===== src/rtl/ps2_key_event_ctrl.sv =====
// PS/2 Set 2 scancode sequencer: folds E0/F0/E1 prefix sequences into single key
// events, flags keyboard status bytes, and queues events in a show-ahead FIFO.
module ps2_key_event_ctrl #(
   parameter int DEPTH          = 8,
   parameter int TIMEOUT_CYCLES = 100000
) (
   input  logic       clk,
   input  logic       reset_n,
   input  logic [7:0] scancode,
   input  logic       new_code,
   output logic [7:0] event_code,
   output logic       event_ext,
   output logic       event_break,
   output logic       event_valid,
   input  logic       event_ready,
   output logic       overflow,
   input  logic       clear_overflow,
   output logic       status_err,
   output logic       timeout_err
);

   localparam int PTR_W = $clog2(DEPTH);
   localparam int CNT_W = PTR_W + 1;
   localparam int WD_W  = $clog2(TIMEOUT_CYCLES) + 1;
   localparam logic [WD_W-1:0]  WD_LAST  = WD_W'(TIMEOUT_CYCLES - 1);
   localparam logic [CNT_W-1:0] FULL_CNT = CNT_W'(DEPTH);

   typedef enum logic [2:0] {S_IDLE, S_EXT, S_BRK, S_EXT_BRK, S_PAUSE} state_t;

   state_t            r_state, w_state_nxt;
   logic [2:0]        r_skip, w_skip_nxt;
   logic [WD_W-1:0]   r_wd;
   logic              w_push, w_status, w_timeout;
   logic [9:0]        w_push_data;
   logic              r_status, r_timeout, r_overflow;

   logic [9:0]        r_mem [DEPTH];
   logic [PTR_W-1:0]  r_wr_ptr, r_rd_ptr;
   logic [CNT_W-1:0]  r_count;
   logic [9:0]        r_last;
   logic [9:0]        w_head, w_out;
   logic              w_empty, w_full, w_pop, w_wr, w_drop;

   always_ff @(posedge clk or negedge reset_n) begin
      if (!reset_n) begin
         r_state   <= S_IDLE;
         r_skip    <= 3'd0;
         r_status  <= 1'b0;
         r_timeout <= 1'b0;
      end else begin
         r_state   <= w_state_nxt;
         r_skip    <= w_skip_nxt;
         r_status  <= w_status;
         r_timeout <= w_timeout;
      end
   end

   // Event word layout: {ext, break, code}
   always_comb begin
      w_state_nxt = r_state;
      w_skip_nxt  = r_skip;
      w_push      = 1'b0;
      w_push_data = {2'b00, scancode};
      w_status    = 1'b0;
      w_timeout   = 1'b0;
      if (new_code) begin
         case (r_state)
            S_IDLE: begin
               case (scancode)
                  8'hE0: w_state_nxt = S_EXT;
                  8'hF0: w_state_nxt = S_BRK;
                  8'hE1: begin
                     w_state_nxt = S_PAUSE;
                     w_skip_nxt  = 3'd7;
                  end
                  8'hAA, 8'hFA, 8'hFE: ;
                  8'h00, 8'hFF, 8'hFC: w_status = 1'b1;
                  default: w_push = 1'b1;
               endcase
            end
            S_EXT: begin
               if (scancode == 8'hF0) begin
                  w_state_nxt = S_EXT_BRK;
               end else begin
                  w_state_nxt = S_IDLE;
                  w_push      = (scancode != 8'h12);
                  w_push_data = {2'b10, scancode};
               end
            end
            S_BRK: begin
               w_state_nxt = S_IDLE;
               w_push      = 1'b1;
               w_push_data = {2'b01, scancode};
            end
            S_EXT_BRK: begin
               w_state_nxt = S_IDLE;
               w_push      = (scancode != 8'h12);
               w_push_data = {2'b11, scancode};
            end
            S_PAUSE: begin
               w_skip_nxt = r_skip - 3'd1;
               if (r_skip == 3'd1) begin
                  w_state_nxt = S_IDLE;
                  w_push      = 1'b1;
                  w_push_data = {2'b00, 8'hE1};
               end
            end
            default: w_state_nxt = S_IDLE;
         endcase
      end else if (r_state != S_IDLE && r_wd == WD_LAST) begin
         // A byte arriving on the expiry cycle takes priority (handled above)
         w_state_nxt = S_IDLE;
         w_skip_nxt  = 3'd0;
         w_timeout   = 1'b1;
      end
   end

   always_ff @(posedge clk or negedge reset_n) begin
      if (!reset_n)
         r_wd <= '0;
      else if (new_code || r_state == S_IDLE)
         r_wd <= '0;
      else
         r_wd <= r_wd + 1'b1;
   end

   assign w_empty = (r_count == '0);
   assign w_full  = (r_count == FULL_CNT);
   assign w_pop   = !w_empty && event_ready;
   assign w_wr    = w_push && (!w_full || w_pop);
   assign w_drop  = w_push && w_full && !w_pop;
   assign w_head  = r_mem[r_rd_ptr];

   always_ff @(posedge clk) begin
      if (w_wr)
         r_mem[r_wr_ptr] <= w_push_data;
   end

   always_ff @(posedge clk or negedge reset_n) begin
      if (!reset_n) begin
         r_wr_ptr   <= '0;
         r_rd_ptr   <= '0;
         r_count    <= '0;
         r_last     <= '0;
         r_overflow <= 1'b0;
      end else begin
         if (w_wr)
            r_wr_ptr <= r_wr_ptr + 1'b1;
         if (w_pop)
            r_rd_ptr <= r_rd_ptr + 1'b1;
         if (w_wr && !w_pop)
            r_count <= r_count + 1'b1;
         else if (!w_wr && w_pop)
            r_count <= r_count - 1'b1;
         if (!w_empty)
            r_last <= w_head;
         if (w_drop)
            r_overflow <= 1'b1;
         else if (clear_overflow)
            r_overflow <= 1'b0;
      end
   end

   // Once drained, the outputs keep showing the last head that was presented
   assign w_out       = w_empty ? r_last : w_head;
   assign event_ext   = w_out[9];
   assign event_break = w_out[8];
   assign event_code  = w_out[7:0];
   assign event_valid = !w_empty;
   assign overflow    = r_overflow;
   assign status_err  = r_status;
   assign timeout_err = r_timeout;

endmodule


===== config.mk =====
export PLATFORM = ihp-sg13g2
export DESIGN_NAME = ps2_key_event_ctrl
export DESIGN_NICKNAME = d
export VERILOG_FILES = /design/src/rtl/ps2_key_event_ctrl.sv
export SDC_FILE = /design/constraint.sdc
export NUM_CORES = 1
export LEC_CHECK = 0
export BUFFER_PORTS_ARGS = -buffer_cell sg13g2_buf_2
export CORE_AREA = 24 24 174 177
export DETAILED_ROUTE_END_ITERATION = 10
export DIE_AREA = 0 0 198 201
export GPL_ROUTABILITY_DRIVEN = 1
export MAX_ROUTING_LAYER = Metal4
export PLACE_DENSITY = 0.71
export SKIP_LAST_GASP = 1
export SLEW_MARGIN = 20
export SYNTH_ARGS = -nofsm -noshare
export SYNTH_HDL_FRONTEND = slang
export SYNTH_SLANG_ARGS = --single-unit

===== constraint.sdc =====
create_clock -name clk -period 2.6 [get_ports clk]
set_clock_uncertainty 0.05 [all_clocks]
set_input_delay 0 -clock clk [delete_from_list [all_inputs] [get_ports clk]]
set_output_delay 0 -clock clk [all_outputs]
set_load 0.01 [all_outputs]

==> key figures, run 1 <==
Outcome
  • Status: finished, violations left
  • Violated checks: fanout limit

Final layout
  • Final #Nets: 688
  • Post-route cell area: 13600 um^2
  • P&R area growth vs syn: 20.8%
  • Proportion of layout cells with a drive suffix above 1: 12.9%
  • Number of diodes: 0
  • Non-filler instance count after layout: 674

STA
  • Fin. Hold Viols: 0
  • Fmax achieved: 408 MHz
  • Tcrit/Tclk final: 94.3%
  • Sum Neg Setup Slack: 0 ps
  • Slew Viols, Final: 0
  • RSZ-0062 raised after global routing: no
  • Slew Limit Headroom: 79.9%
  • Worst-margin pin slew: 504 ps
  • Fin crit period: 2450 ps
  • Final Setup Violations: 0
  • Pins over their fanout limit: 1

Global routing
  • Number of global-route vias before repair: 4395
  • GRT Total Usage: 9.15%
  • First-pass GRT wire length: 29700 um
  • Initial antenna violation count: 0
  • Global-route congestion overflow total: 0
  • Largest net degree at the start of global routing: 17

Place
  • HPWL after DPL: 13600 um
  • # port buffers: 26
  • Placed cells: 605
  • DP Area: 11800 um^2
  • Gpl congestion: 0.577

Die
  • Row count: 39
  • Area of the die: 39800 um^2
  • Io pins: 27
  • Die width: 198 um
  • DIE HEIGHT: 201 um
  • Initial Util: 50.9%
  • Tap Cells: 0
  • Core Region: 22100 um^2

Power and ir drop
  • Worst VDD drop: 0.00354 V
  • Pleak: 633 nW
  • Cell Pwr Density: 605 nW/um^2

Clock network
  • CTS tree: done
  • Root Driver: buf_8
  • Clk pin slew, worst setup/hold paths: 20 ps
  • Clock latency on the worst-skew pair: 370 ps
  • H-tree depth: 5
  • Clock Sink Count: 127
  • Deepest clock path buffer count: 3
  • CTS buffer count: 49

Critical path
  • Path type of the worst setup path: input port to register
  • Critical Path RT: 2790 ps
  • WP data arrival: 2640 ps
  • Crit. End Element: register
  • Worst-path fanout max: 6
  • CP startpoint kind: input port

Detailed routing
  • 1st-iter DRT viols: 179
  • DR vias/cell: 6.08
  • DR WL/cell: 27.7 um
  • Post-Route WL: 18700 um
  • Final ANT Viol Nets: 0
  • DRC violations left: 0
  • Vias: 4099
  • Drt first pass iters: 4

Logic synthesis
  • Yosys warns: 1
  • #FFs+latches synth: 127
  • Cell area after synthesis: 11200 um^2
  • Register area share after synthesis: 55.3%
  • Synthesized instance count: 513
  • Synth Area per Inst: 21.9 um^2
  • Yosys cell types: 37

Job
  • Max-cap violation count: 0

Worst hold path
  • Hold Crit Class: input port to register
## cell usage in the layout, fill, tap and decap left out, drive strengths merged, types with 7 or more instances in the layout
cell type    Yosys  routed
nand3           10      10
and2            13      13
buf             44     108
mux2            82      82
mux4            20      20
nor3             8       8
nand2           38      38
dfrbpq         127     127
o21ai           21      21
dlygate4sd3      0      17
nor2b           12      12
xor2            12      12
xnor2           15      15
nand4           11      11
a21oi           18      18
nor2            32      32
tiehi            1      80
nor4             7       7
inv             18      19
## sequential cells by signal, summed over array words and instances (netlist names)
register / count
r_mem: 80
r_state: 3
r_count: 4
overflow: 1
r_last: 10
r_rd_ptr: 3
r_skip: 3
timeout_err: 1
r_wd: 18
status_err: 1
r_wr_ptr: 3
## critical path, stage by stage
cell	delay [ps]
dlygate4sd3_1	360
buf_2	90
or2_2	150
nor4_1	140
dlygate4sd3_1	430
a21oi_1	90
a221oi_1	170
buf_2	120
nand2b_2	120
or3_1	100
dlygate4sd3_1	360
and3_1	120
dlygate4sd3_1	390
## area by class of cell
| type | instances | area (um^2) |
|---|---|---|
| inverters | 18 | 99.8 |
| repair buffers | 76 | 757 |
| clock buffers | 49 | 1500 |
| multi-input cells | 323 | 4410 |
| tie cells | 80 | 581 |
| clock inverters | 1 | 5.44 |
| flip-flops and latches | 127 | 6220 |
| fillers | 1064 | 8500 |
## layer usage
layer   global-route usage (%)  wire (um)  vias to the layer above
Metal1                       -          -                     2150
Metal5                       -          0                        -
Metal3                    10.3       8200                       41
Metal2                    16.8      10200                     1908
Metal4                       0        283                        0
## synthesized netlist by cell type, drive strengths merged
master / n / area share, %
tiehi: 1 / 0.065
nand2: 38 / 2.5
mux4: 20 / 6.8
nor3: 8 / 0.65
nor4: 7 / 0.77
a21o: 2 / 0.23
and2: 13 / 1.0
nand4: 11 / 1.1
dfrbpq: 127 / 55
nand2b: 6 / 0.53
xnor2: 15 / 1.9
a221oi: 2 / 0.26
nand3b: 1 / 0.11
nor2b: 12 / 0.97
inv: 18 / 0.89
o21ai: 21 / 1.7
nand3: 10 / 0.81
nor2: 32 / 2.1
and4: 4 / 0.55
or2: 1 / 0.097
or3: 3 / 0.34
xor2: 12 / 1.5
mux2: 82 / 13
and3: 2 / 0.23
a22oi: 3 / 0.29
buf: 44 / 4.5
a21oi: 18 / 1.5
## report_power, final
part	internal, mW	switching (mW)
Clock	1.82	0.721
Sequential	3.64	0.314
Combinational	1.02	0.699
## stage by stage
step                      util (%)  total power, mW  worst slack [ps]  hold slack (ps)
after detailed placement      53.3             5.68               512              132
after floorplan                  -             5.26              1180             47.0
after CTS                     61.4             8.26               194             30.6
after global routing          61.5             8.57              8.18             49.5
after global placement        53.3             5.63               574              132
final                         61.5             8.22               147             41.1
## logic make-up (layout without fill, tap and decap cells)
family                    Yosys count  after routing  share of synthesized area, %
xor gates and xnor gates           27             27                          3.49
DFF                               127            127                          55.3
other                               1             80                        0.0645
and+or+nand+nor                   148            148                          11.8
AOI/OAI and AO/OA                  46             46                          3.92
buffers and inverters              62            144                          5.39
muxes                             102            102                          20.0
## timing repair
item                       CTS  global route
setup endpoints to repair    0             1
hold buffers                17             0
hold endpoints to repair    28             0
resized for setup            0             0
setup buffers                0             2
## final timing paths
check / slack (ps) / start / cells after the start / end
worst max-delay path: 150 / scancode[2] / 13 / r_count[3]$_DFFE_PN0P_
worst min-delay path: 40 / scancode[6] / 6 / r_state[0]$_DFFE_PN0P_
worst max register to register: 450 / r_state[1]$_DFFE_PN0P_ / 10 / r_mem[7][5]$_DFFE_PP_
worst min register to register: 240 / r_last[3]$_DFF_PN0_ / 2 / r_last[3]$_DFF_PN0_
max in group asynchronous: 1520 / reset_n / 5 / r_last[6]$_DFF_PN0_
min in group asynchronous: 130 / reset_n / 2 / r_wd[13]$_DFF_PN0_
Note: power is estimated with default switching activity, not from simulation.
==> run 2: changes to the inputs <==
Settings changed: CORE_AREA 24 24 174 177 to 24 24 184 187, DIE_AREA 0 0 198 201 to 0 0 208 211, PLACE_DENSITY 0.71 to 0.63.
Clock period 2.6 ns to 2.42 ns, I/O delays scaled along.
==> run 2 against run 1 <==
The run still ends with fanout limit unresolved; cell area fell by 0.45%; worst hold slack got worse by 27 ps; routed wire length rose by 0.26%; combinational power rose by 5%; worst setup slack got worse by 27 ps; critical path type unchanged; critical endpoint is now r_mem[6][7]$_DFFE_PP_; largest power group unchanged.
==> key figures, run 2 (synthesis results as in run 1) <==
Die
  • Core Region: 25400 um^2
  • Area of the die: 43900 um^2
  • Row count: 42
  • DIE HEIGHT: 211 um
  • Io pins: 27
  • Initial Util: 44.3%
  • Die width: 208 um
  • Tap Cells: 0

Critical path
  • WP depth: 13
  • Crit path max-delay family: buffers and inverters
  • WP data arrival: 2490 ps
  • CP bufs+invs: 6
  • Critical Path RT: 2610 ps
  • CP max stage cell: dlygate4sd3_1
  • Critical path capture point: r_mem[6][7]$_DFFE_PP_
  • R2R Path End: r_mem[6][7]$_DFFE_PP_
  • Path type of the worst setup path: input port to register
  • Largest stage delay, worst path: 390 ps
  • Cells along the critical path: dlygate4sd3_1 -> buf_2 -> nand2_1 -> dlygate4sd3_1 -> nor3_1 -> dlygate4sd3_1 -> a21oi_1 -> a221oi_1 -> nor2_2 -> buf_1 -> nand4_1 -> buf_1 -> mux2_1
  • Worst-path fanout max: 7
  • Crit. End Element: register
  • CP dominant cell by count: dlygate4sd3_1
  • CP startpoint kind: input port
  • Worst reg2reg path depth: 9
  • FF-to-FF setup slack: 560 ps
  • Critical Path Start: scancode[2]
  • Reg2reg start: r_state[0]$_DFFE_PN0P_

Outcome
  • Violated checks: fanout limit
  • Status: finished, violations left

Worst hold path
  • Hold Crit Class: input port to register

Job
  • Max-cap violation count: 0

Power and ir drop
  • Int Power: 6.96 mW
  • Power, Total: 8.79 mW
  • Clk pwr share: 31.0%
  • Logic pwr share: 20.6%
  • Cell Pwr Density: 651 nW/um^2
  • Part of the power in registers: 48.4%
  • Sw frac: 20.9%
  • P_sw: 1.84 mW
  • Pleak: 836 nW
  • Worst VDD drop: 0.00623 V

STA
  • Slew Limit Headroom: 83.8%
  • Worst-margin pin slew: 406 ps
  • Fmax achieved: 435 MHz
  • Fin. Hold Viols: 0
  • Fin crit period: 2300 ps
  • Pins over their fanout limit: 1
  • Slew Viols, Final: 0
  • Sum Neg Setup Slack: 0 ps
  • Final Setup Violations: 0
  • Tcrit/Tclk final: 95.0%
  • RSZ-0062 raised after global routing: no
  • Post-route worst setup slack: 120 ps

Final layout
  • Largest Register: r_mem
  • Most frequent cells in the layout: dfrbpq_1 (127), mux2_1 (81), tiehi (80)
  • Largest regs: r_mem: 80 flops, r_wd: 18 flops, r_last: 10 flops
  • Max reg flops: 80
  • Final #Nets: 685
  • Proportion of layout cells with a drive suffix above 1: 13.4%
  • Post-route cell area: 13500 um^2
  • Number of diodes: 0
  • Fillers: 1362
  • P&R area growth vs syn: 20.2%
  • Commonest non-fill, non-tap cell in the layout: dfrbpq_1

Detailed routing
  • 1st-iter DRT viols: 199
  • Post-Route WL: 18700 um
  • DRC violations left: 0
  • Final ANT Viol Nets: 0
  • Vias: 4042
  • DR WL/cell: 27.9 um
  • Drt first pass iters: 4
  • DR vias/cell: 6.02

Place
  • DP Area: 11800 um^2
  • Gpl congestion: 0.580
  • Pre-CTS WS: 535 ps
  • HPWL after DPL: 13700 um
  • # port buffers: 26

Clock network
  • CTS tree: done
  • H-tree depth: 5
  • Clk pin slew, worst setup/hold paths: 20 ps
  • Total setup buffers inserted after CTS: 0
  • Deepest clock path buffer count: 3
  • Clock latency on the worst-skew pair: 370 ps
  • CTS buffer count: 49
  • Root Driver: buf_8
  • Clock Sink Count: 127

Global routing
  • First-pass GRT wire length: 29500 um
  • Global-route congestion overflow total: 0
  • Number of global-route vias before repair: 4406
  • GRT Total Usage: 8.14%
  • Largest net degree at the start of global routing: 17
  • Initial antenna violation count: 0
-- run 2: timing repair --
action,CTS,global route
hold buffers,12,0
setup endpoints to repair,0,12
endpoints found under the hold margin,28,0
resized for setup,0,2
-- run 2: worst register-to-register path, delay by kind of cell (launching register included) --
kind	cells	stage delay, ps
flip-flops	1	170
buffers and inverters	3	510
multiplexers	1	170
AO/OA/AOI/OAI	2	280
AND/OR/NAND/NOR	3	540
-- run 2: worst min path at each step --
| stage | from | to | slack, ps | cells after the start |
|---|---|---|---|---|
| after floorplan | reset_n | overflow$_DFFE_PN0P_ | 50 | 0 |
| after global placement | clear_overflow | overflow$_DFFE_PN0P_ | 150 | 3 |
| after detailed placement | clear_overflow | overflow$_DFFE_PN0P_ | 140 | 3 |
| after CTS | scancode[7] | r_state[2]$_DFFE_PN0P_ | 0.2 | 6 |
| after global routing | scancode[3] | r_mem[7][3]$_DFFE_PP_ | 20 | 3 |
| final | scancode[3] | r_mem[5][3]$_DFFE_PP_ | 10 | 3 |
-- run 2: through the flow --
step | cells | hold WS, ps | util, %
finish | 671 | 13.7 | 53.3
global route | 671 | 19.1 | 53.3
CTS | 671 | 0.190 | 53.2
detailed placement | 609 | 145 | 46.5
global placement | 609 | 153 | 46.5
floorplan | 592 | 47.0 | -
-- run 2: layout make-up --
| type | instances | area, um^2 | area share [%] |
|---|---|---|---|
| Sequential cell | 127 | 6220 | 46.0 |
| Multi-Input combinational cell | 323 | 4410 | 32.6 |
| Clock buffer | 49 | 1500 | 11.1 |
| Timing Repair Buffer | 73 | 695 | 5.14 |
| Tie cell | 80 | 581 | 4.30 |
| Inverter | 18 | 99.8 | 0.738 |
| Clock inverter | 1 | 5.44 | 0.0403 |
-- run 2: routing by layer --
layer	wire, um	part of all wire, %	GRT usage, %
Metal2	10200	54	14.1
Metal4	236	1.3	0.0693
Metal3	8320	44	9.81
Metal5	0	0	-
-- run 2: power by group through the flow --
| stage | Clock [mW] | Sequential (mW) | Combinational, mW |
|---|---|---|---|
| after floorplan | 0 | 4.07 | 1.58 |
| after detailed placement | 0 | 4.29 | 1.82 |
| after global placement | 0 | 4.26 | 1.79 |
| final | 2.73 | 4.26 | 1.81 |
| after CTS | 2.75 | 4.27 | 1.85 |
| after global routing | 2.85 | 4.34 | 1.99 |
